File: config.mk
export PLATFORM = asap7
export DESIGN_NAME = xor_chk_settle
export DESIGN_NICKNAME = d
export VERILOG_FILES = /design/src/rtl/xor_chk_pkg.sv /design/src/rtl/xor_chk_settle.sv
export SDC_FILE = /design/constraint.sdc
export NUM_CORES = 1
export LEC_CHECK = 0
export BUFFER_PORTS_ARGS = -buffer_cell BUFx2_ASAP7_75t_R
export CORE_MARGIN = 1
export CORE_UTILIZATION = 31
export CORNER = WC
export CTS_BUF_LIST = BUFx2_ASAP7_75t_R BUFx4_ASAP7_75t_R BUFx8_ASAP7_75t_R
export CTS_CLUSTER_DIAMETER = 30
export CTS_CLUSTER_SIZE = 24
export DETAILED_ROUTE_END_ITERATION = 12
export MAX_ROUTING_LAYER = M5
export PLACE_DENSITY = 0.52
export REMOVE_ABC_BUFFERS = 1
export SLEW_MARGIN = 20
export SYNTH_ARGS = -nofsm -noshare
export SYNTH_HDL_FRONTEND = slang
export SYNTH_SLANG_ARGS = --single-unit
File: constraint.sdc
# times in ps, capacitances in fF
create_clock -name clk -period 490 [get_ports clk]
set_input_delay 0 -clock clk [delete_from_list [all_inputs] [get_ports clk]]
set_output_delay 0 -clock clk [all_outputs]
set_load 2 [all_outputs]
File: src/rtl/xor_chk_pkg.sv
// Shared types and constants for the XOR gate response checker.
package xor_chk_pkg;

  // Checker run state.
  typedef enum logic [1:0] {
    IDLE = 2'd0,
    ARM  = 2'd1,
    DONE = 2'd2
  } chk_state_e;

  // All four {a,b} input combinations observed.
  localparam logic [3:0] COV_ALL = 4'hF;

  // Default parameter values.
  localparam int SETTLE_DEF = 2;
  localparam int CNT_W_DEF  = 16;

  // Reference model of the gate under test.
  function automatic logic expected_y(input logic [1:0] ab);
    return ab[1] ^ ab[0];
  endfunction

endpackage

File: src/rtl/xor_chk_settle.sv
// Input-vector stability tracker: raises sample_en_o for exactly one edge
// once a vector has been held SETTLE edges and has not yet been sampled.
module xor_chk_settle
  import xor_chk_pkg::*;
#(
  parameter int SETTLE = SETTLE_DEF
) (
  input  logic       clk,
  input  logic       rst,
  input  logic [1:0] ab_i,
  input  logic       clr_i,       // first edge of a fresh run
  input  logic       en_i,        // sampling permitted on this edge
  output logic       sample_en_o
);

  // Counter is 8 bits wide, enough for SETTLE up to 255.
  localparam logic [7:0] SETTLE_C = 8'(SETTLE);

  logic [1:0] ab_q;
  logic [7:0] stab_q;
  logic [7:0] stab_d;
  logic       sampled_q;
  logic       sampled_d;
  logic       changed;

  // Next-state for the stable counter and sampled flag; a change or a
  // fresh run restarts the settle window.
  always_comb begin
    changed     = (ab_i != ab_q);
    stab_d      = stab_q;
    sampled_d   = sampled_q;
    sample_en_o = 1'b0;
    if (changed || clr_i) begin
      stab_d    = 8'd0;
      sampled_d = 1'b0;
    end else begin
      if (stab_q != SETTLE_C) begin
        stab_d = stab_q + 8'd1;
      end
      if (en_i && !sampled_q && (stab_d == SETTLE_C)) begin
        sample_en_o = 1'b1;
        sampled_d   = 1'b1;
      end
    end
  end

  // Register the previous vector, stable count and sampled flag.
  always_ff @(posedge clk or posedge rst) begin
    if (rst) begin
      ab_q      <= 2'b00;
      stab_q    <= 8'd0;
      sampled_q <= 1'b0;
    end else begin
      ab_q      <= ab_i;
      stab_q    <= stab_d;
      sampled_q <= sampled_d;
    end
  end

endmodule

==> flow_summary.yaml, run 1 <==
clock_tree:
  cts.repair.resized: 0
  cts_hold_buffers: 9
  worstSkewPairLatency_ps: 59
  cts-root-buf: "BUFx2"
  cts_setup_buffers: 0
  htree_levels: 1
  clk_pin_slew_ps: 33
  clock_path_buffers: 2
  cts_made_buffers: 3
  cts_tree: "done"
  numClockSinks: 11
sta:
  rsz0062_at_grt: "false"
  period_minus_slack_ps: 412
  fin_crit_sh: 0.840
  finalSetupViolations: 0
  finalSetupTns_ps: 0
  finalMaxSlewViolations: 0
  clock_skew_ps: 4.14
  worst_pin_slew_ps: 148
  fmax_mhz: 2430
  relSlewSlack: 0.537
  fin_hold_ws_ps: 14.3
  hold_viol_final: 0
final_layout:
  syn2layout_area_growth_pct: 32.1
  diodes: 0
  regArea_sq_um: 4.17
  final_cells: 119
  final_area_sq_um: 11.2
  nFillCells: 139
  multi_input_area_sq_um: 3.72
  drive_gt1_frac: 0.383
  fin_nets: 88
place:
  place.gp.congestion: 0.507
  dpl_cell_area_sq_um: 10.2
  dpl.hpwl_um: 91.7
  io_buffer_count: 6
  placedCellCount: 106
yosys:
  ys_types: 19
  synth_most_common_cell: "DFFASRHQNx1"
  yosysSeqAreaShare: 0.494
  synth_common_cells: "11 x DFFASRHQNx1, 6 x AND3x1, 5 x INVx1, 4 x NOR2x1"
  synth_area_sq_um: 8.44
  synth_flop_cell: "DFFASRHQNx1"
  ys_ff_latch: 11
  synthArstFlopShare: 1.00
  synth_cells: 53
  synth_top_cell_by_area: "DFFASRHQNx1"
  synth_warnings: 1
  syn_avg_cell_area_sq_um: 0.159
  yosysTopAreaCellShare: 0.494
  netlist_top_cells_area: "DFFASRHQNx1 49%, AND3x1 6.2%, XNOR2x2 5.7%, NOR2x1 4.1%, XOR2x2 3.8%"
run_status:
  status: "complete, no violations"
routing:
  routed_wirelength_um: 133
  antenna_left: 0
  dr.pass1.iters: 2
  drt_iter0_markers: 26
  via_per_inst: 4.79
  drc: 0
  via_count: 570
  wl_per_cell_um: 1.12
pwr:
  p_int_mw: 0.0216
  swShare: 0.305
  p_seq_frac: 0.416
  peakVddDrop_uv: 1240
  pwr-share-clk: 0.425
  p_leak_nw: 107
  power_frac_comb: 0.159
  powerDensity_nw_per_um2: 2800
  p_sw_mw: 0.00955
hold_path:
  min_path_type: "input pin to flop"
floorplanning:
  die_w_um: 7.22
  core_sq_um: 26.6
  initial_core_util: 0.317
  dieArea_sq_um: 52.1
  pin_count: 7
  die_h_um: 7.22
  num_rows: 19
setup_path:
  slowest_delay_ps: 115
  r2r_slack_ps: 97
  cp.arrival_ps: 412
  crit_chain: "AND4x1 > AND5x1 > OA211x2 > AND3x1 > BUFx2"
  worstSetupEndpointType: "output port"
  path_class: "flop to output port"
  critPathMaxFanout: 6
  critPathRequiredTime_ps: 490
  slowest_stage: "DFFASRHQNx1"
  cp-start-kind: "flop"
global_routing:
  grt_overflow: 0
  grt_pass1_wl_um: 220
  grt_max_degree: 12
  grt_util_all_layers: 0.0462
  grt_pass1_vias: 544
flow_run:
  drv_cap: 0
==> cell families after synthesis <==
logic type / count (synthesis) / share of synthesized area
AO/OA/AOI/OAI: 6 / 0.0933
XOR/XNOR: 5 / 0.0950
buffers and inverters: 7 / 0.0604
AND/OR/NAND/NOR: 23 / 0.252
flip-flops: 11 / 0.494
other: 1 / 0.00518
==> path summary, 6_finish.rpt <==
check                                            from                    end  cells past startpoint
worst max-delay path              stab_q[4]$_DFF_PP0_            sample_en_o                      5
worst min-delay path                            clr_i    stab_q[1]$_DFF_PP0_                      4
worst max register to register    stab_q[1]$_DFF_PP0_    stab_q[6]$_DFF_PP0_                      4
worst min register to register  sampled_q$_DFFE_PP0P_  sampled_q$_DFFE_PP0P_                      2
max in group asynchronous                         rst    stab_q[2]$_DFF_PP0_                      4
min in group asynchronous                         rst    stab_q[5]$_DFF_PP0_                      4
==> power by group through the flow <==
stage / clock network, mW / registers (mW) / logic, mW
2_1_floorplan: 0 / 0.0135 / 0.00281
3_5_place_dp: 0 / 0.0134 / 0.00401
5_1_grt: 0.0144 / 0.0130 / 0.00523
6_report: 0.0133 / 0.0130 / 0.00498
4_1_cts: 0.0135 / 0.0130 / 0.00495
3_3_place_gp: 0 / 0.0134 / 0.00402
==> metal layers <==
| layer | wire, um | share of wire | track usage |
|---|---|---|---|
| M2 | 53 | 0.40 | 0.0714 |
| M3 | 61 | 0.46 | 0.0646 |
| M4 | 9 | 0.068 | 0.0172 |
| M5 | 8 | 0.060 | 0.0226 |
| M6 | 0 | 0 | - |
| M7 | 0 | 0 | - |
==> through the flow <==
| stage | utilization | power [mW] | worst slack (ps) |
|---|---|---|---|
| after floorplan | - | 0.0163 | 109 |
| after global routing | 0.419 | 0.0326 | 64.2 |
| after global placement | 0.384 | 0.0174 | 104 |
| final | 0.419 | 0.0313 | 78.4 |
| after detailed placement | 0.384 | 0.0174 | 100 |
| after CTS | 0.419 | 0.0314 | 76.7 |
==> registers in the layout (all words and copies together), names as in the netlist <==
register,cells
ab_q,2
sampled_q,1
stab_q,8
==> placed cells by master (no fill, tap or decap), types with 2 or more instances in the layout <==
master and instances:
OAI21x1 2, INVx1 5, OR3x1 3, NAND2x1 2
DFFASRHQNx1 11, AND3x1 6, NOR2x1 4, AND2x2 2
TIEHIx1 11, XNOR2x2 3, OR4x1 2, AND4x1 2
BUFx2 20, XOR2x2 2, OA211x2 2
==> worst max-delay path: cells and delay by family, from the launching register on <==
kind / cells / cell delay, ps
flip-flops: 1 / 115
AO/OA/AOI/OAI: 1 / 47
AND/OR/NAND/NOR: 3 / 159
buffers and inverters: 1 / 31
==> layout make-up <==
cell class              count  area share
clock buffers               4      0.0261
repair buffers             16       0.105
tie cells                  11      0.0431
multi-input cells          34       0.333
flip-flops and latches     11       0.374
inverters                   5      0.0196
well taps                  38      0.0993
Power figures use the tool's default switching activity.
==> run 2, diff against run 1 <==
clock period = 430 ps   (was 490 ps; I/O delays follow)
==> run 2 against run 1 <==
  * Count of clock-buffer cells in the layout unchanged
  * Cell count up 1.7%
  * Sequential cell count unchanged
  * Clock skew up 0.82 ps
  * Setup slack worse by 58 ps
  * Critical path type unchanged
==> flow_summary.yaml, run 2 (synthesis gave the netlist of run 1 again) <==
run_status:
  status: "complete, no violations"
routing:
  via_per_inst: 4.68
  top_layer: "M5"
  wl_per_cell_um: 1.07
  wl_m2_um: 56
  drt_iter0_markers: 17
  dr.pass1.iters: 2
  routed_wirelength_um: 129
  wl_m4_um: 9
  antenna_left: 0
  wl_m3_um: 59
  via_count: 566
  drc: 0
sta:
  period_minus_slack_ps: 409
  relSlewSlack: 0.547
  finalMaxSlewViolations: 0
  fin_crit_sh: 0.952
  finalSetupTns_ps: 0
  rsz0062_at_grt: "false"
  clock_skew_ps: 4.96
  hold_viol_final: 0
  finalSetupViolations: 0
  fmax_mhz: 2440
  worst_pin_slew_ps: 145
setup_path:
  r2r_end: "stab_q[6]$_DFF_PP0_"
  path_class: "flop to output port"
  critPathMaxFanout: 6
  slowest_stage: "DFFASRHQNx1"
  r2r-start: "stab_q[3]$_DFF_PP0_"
  worstSetupEndpoint: "sample_en_o"
  crit_chain: "AND4x1 > AND5x1 > OA211x2 > AND3x1 > BUFx2"
  critPathRequiredTime_ps: 430
  cp-start-kind: "flop"
  cp.arrival_ps: 409
  crit_cells: 5
  r2r_cells: 4
  crit_buf_inv: 1
  r2r_slack_ps: 59
  worstSetupEndpointType: "output port"
  crit_family: "simple AND/OR/NAND/NOR gates"
  crit_start: "stab_q[4]$_DFF_PP0_"
  slowest_delay_ps: 114
global_routing:
  grt_pass1_vias: 578
  grt_max_degree: 12
  grt_util_all_layers: 0.0475
  grt_overflow: 0
  grt_pass1_wl_um: 230
place:
  place.gp.congestion: 0.509
  dpl.hpwl_um: 93.9
  io_buffer_count: 6
final_layout:
  largest_reg_flops: 8
  syn2layout_area_growth_pct: 33.8
  top_register: "stab_q"
  reg.largest.list: "stab_q (8), ab_q (2), sampled_q (1)"
  final_common_cell: "BUFx2"
  diodes: 0
  final_cell_mix: "22 x BUFx2, 11 x DFFASRHQNx1, 11 x TIEHIx1"
  drive_gt1_frac: 0.398
  fin_nets: 90
hold_path:
  min_path_type: "input pin to flop"
  hp-start: "clr_i"
flow_run:
  drv_cap: 0
clock_tree:
  clock_path_buffers: 2
  cts.repair.resized: 0
  htree_levels: 1
  cts_tree: "done"
  cts_made_buffers: 3
  numClockSinks: 11
  cts_setup_buffers: 0
  cts-root-buf: "BUFx2"
  clk_pin_slew_ps: 32
  worstSkewPairLatency_ps: 59
floorplanning:
  die_h_um: 7.22
  die_w_um: 7.22
  dieArea_sq_um: 52.1
  initial_core_util: 0.317
  pin_count: 7
  core_sq_um: 26.6
  num_rows: 19
pwr:
  powerDensity_nw_per_um2: 3130
  peakVddDrop_uv: 1500
  p_leak_nw: 110
  finalPower_mw: 0.0354
## run 2: changes by cell type in the layout (fill, tap and decap cells not counted)
cell and change:
BUFx2 +2
## run 2: power breakdown
| part | total [mW] | switching (mW) | internal, mW |
|---|---|---|---|
| clock network | 0.0149 | 0.00756 | 0.00732 |
| registers | 0.0148 | 0.000212 | 0.0146 |
| logic | 0.00570 | 0.00282 | 0.00280 |
| total | 0.0354 | 0.0106 | 0.0247 |
## run 2: worst min-delay path: stages
cell	delay (ps)
BUFx2	19
BUFx2	23
OR3x1	35
NOR2x1	24
## run 2: worst min path at each step
stage / slack [ps] / depth (start not counted) / to
floorplan: -19 / 0 / ab_q[0]$_DFF_PP0_
global placement: 11 / 1 / ab_q[1]$_DFF_PP0_
detailed placement: 11 / 1 / ab_q[1]$_DFF_PP0_
CTS: 16 / 4 / stab_q[1]$_DFF_PP0_
global route: 15 / 3 / sampled_q$_DFFE_PP0P_
finish: 15 / 4 / stab_q[1]$_DFF_PP0_
## run 2: what timing repair did
action                     4_1_cts  5_1_grt
hold buffers                     9        0
setup endpoints to repair        0        0
hold endpoints to repair        14        0
## run 2: area by class of cell
cell class / instances / area (sq um)
multi-input cells: 34 / 3.72
tie cells: 11 / 0.481
fillers: 144 / 15.3
clock buffers: 4 / 0.292
inverters: 5 / 0.219
flip-flops and latches: 11 / 4.17
well taps: 38 / 1.11
repair buffers: 18 / 1.31
## run 2: per-stage QoR
| step | cell area, sq um | setup WS [ps] | cells | util | hold slack [ps] |
|---|---|---|---|---|---|
| floorplan | 8.59 | 48.8 | 61 | - | -18.9 |
| global placement | 10.4 | 65.3 | 108 | 0.389 | 10.8 |
| detailed placement | 10.4 | 61.3 | 108 | 0.389 | 10.9 |
| CTS | 11.3 | 17.4 | 121 | 0.425 | 15.9 |
| global route | 11.3 | 5.44 | 121 | 0.425 | 15.4 |
| finish | 11.3 | 20.8 | 121 | 0.425 | 15.0 |
## run 2: layer usage
metal  track usage  vias to the layer above
M4          0.0279                        5
M7               -                        -
M2          0.0730                      311
M1               -                      228
M5          0.0109                        0
M3          0.0683                       22
M6               -                        0
==> run 3, diff against run 2 <==
BUFFER_PORTS_ARGS = unset   (was -buffer_cell BUFx2_ASAP7_75t_R)
DONT_BUFFER_PORTS = 1   (was unset)
PLACE_DENSITY = 0.49   (was 0.52)
==> run 3 against run 2 <==
  * Largest cell class unchanged
  * Cell count down 0.83%
  * Register-to-register slack about the same
  * Clock skew down 0.90 ps
  * Fmax up 4.3%
  * Sequential share of layout area up 0.24 points
  * Sequential cell count unchanged
  * Clock power about the same
  * Sequential power about the same
  * Via count down 1.2%
  * Total power up 0.76%
  * Global-route usage down 0.15 points
  * Core utilization down 0.27 points
==> flow_summary.yaml, run 3 (synthesis gave the netlist of run 1 again) <==
final_layout:
  fin_nets: 89
  largest_reg_flops: 8
  reg.largest.list: "stab_q (8), ab_q (2), sampled_q (1)"
  diodes: 0
  top_register: "stab_q"
  syn2layout_area_growth_pct: 33.0
  final_common_cell: "BUFx2"
  post-route-util: 0.422
  final_cell_mix: "21 x BUFx2, 11 x DFFASRHQNx1, 11 x TIEHIx1"
  nFillCells: 140
  final_area_sq_um: 11.2
  drive_gt1_frac: 0.390
  final_cells: 120
global_routing:
  grt_overflow: 0
  grt_pass1_vias: 581
  grt_pass1_wl_um: 226
  grt_max_degree: 12
  grt_util_all_layers: 0.0460
floorplanning:
  die_h_um: 7.22
  core_sq_um: 26.6
  initial_core_util: 0.317
  die_w_um: 7.22
  dieArea_sq_um: 52.1
  num_rows: 19
  pin_count: 7
sta:
  hold_viol_final: 0
  fmax_mhz: 2550
  period_minus_slack_ps: 392
  fin_hold_ws_ps: 2.41
  layout_setup_ws_ps: 37.8
  fin_crit_sh: 0.912
  clock_skew_ps: 4.06
  finalSetupViolations: 0
  finalMaxSlewViolations: 0
  finalSetupTns_ps: 0
  relSlewSlack: 0.743
  worst_pin_slew_ps: 82.4
  rsz0062_at_grt: "false"
clock_tree:
  cts-root-buf: "BUFx2"
  clock_path_buffers: 2
  clk_pin_slew_ps: 33
  worstSkewPairLatency_ps: 59
  cts_tree: "done"
  cts_made_buffers: 3
  cts_setup_buffers: 0
  numClockSinks: 11
  htree_levels: 1
setup_path:
  slowest_delay_ps: 115
  crit_start: "stab_q[4]$_DFF_PP0_"
  critPathRequiredTime_ps: 430
  slowest_stage: "DFFASRHQNx1"
  cp.arrival_ps: 392
  cp-start-kind: "flop"
  critPathMaxFanout: 6
  r2r-start: "stab_q[3]$_DFF_PP0_"
  crit_chain: "AND4x1 > AND5x1 > OA211x2 > AND3x1"
  r2r_slack_ps: 58
  path_class: "flop to output port"
  worstSetupEndpointType: "output port"
run_status:
  status: "complete, no violations"
place:
  place_ws_ps: 61.9
  dpl.hpwl_um: 99.6
  place.gp.congestion: 0.493
  placedCellCount: 102
  dpl_cell_area_sq_um: 9.91
  io_buffer_count: 0
routing:
  wl_per_cell_um: 1.12
  routed_wirelength_um: 134
  via_count: 559
  drt_iter0_markers: 12
  drc: 0
  via_per_inst: 4.66
  dr.pass1.iters: 3
  antenna_left: 0
pwr:
  finalPower_mw: 0.0357
  peakVddDrop_uv: 1430
  p_leak_nw: 109
  powerDensity_nw_per_um2: 3180
hold_path:
  min_path_type: "input pin to asynchronous set/reset pin"
flow_run:
  drv_cap: 0
==> run 3: repair_timing <==
item | in CTS | in global routing
hold endpoints to repair | 15 | 0
resized for setup | 0 | 0
hold buffers | 14 | 0
==> run 3: layout make-up <==
cell class	count	area (sq um)	area share
well taps	38	1.11	0.0987
repair buffers	17	1.24	0.110
clock buffers	4	0.292	0.0260
tie cells	11	0.481	0.0429
flip-flops and latches	11	4.17	0.371
inverters	5	0.219	0.0195
multi-input cells	34	3.72	0.331
==> run 3: where the power goes <==
group | switching [mW] | internal [mW] | total, mW
combinational | 0.00277 | 0.00281 | 0.00566
sequential | 0.000213 | 0.0146 | 0.0148
clock | 0.00787 | 0.00732 | 0.0152
==> run 3: critical path: cells and delay by family, from the launching register on <==
| kind | cells | cell delay, ps |
|---|---|---|
| compound gates | 1 | 47 |
| flops | 1 | 115 |
| simple gates | 3 | 171 |
==> run 3: metal layers <==
metal	global-route usage	share of wire	routed length, um	up-vias
M1	-	-	-	226
M2	0.0761	0.45	60	311
M3	0.0670	0.47	63	17
M4	0.0131	0.045	6	5
M5	0.0176	0.030	4	0
M6	-	0	0	0
M7	-	0	0	-
==> run 3: path summary, 6_finish.rpt <==
| check | endpoint | depth (start not counted) |
|---|---|---|
| worst min-delay path | stab_q[3]$_DFF_PP0_ | 4 |
| worst max-delay path | sample_en_o | 4 |
| worst max register to register | stab_q[6]$_DFF_PP0_ | 4 |
| min in group clk | sampled_q$_DFFE_PP0P_ | 4 |
| worst min register to register | sampled_q$_DFFE_PP0P_ | 2 |
| max in group asynchronous | stab_q[6]$_DFF_PP0_ | 4 |
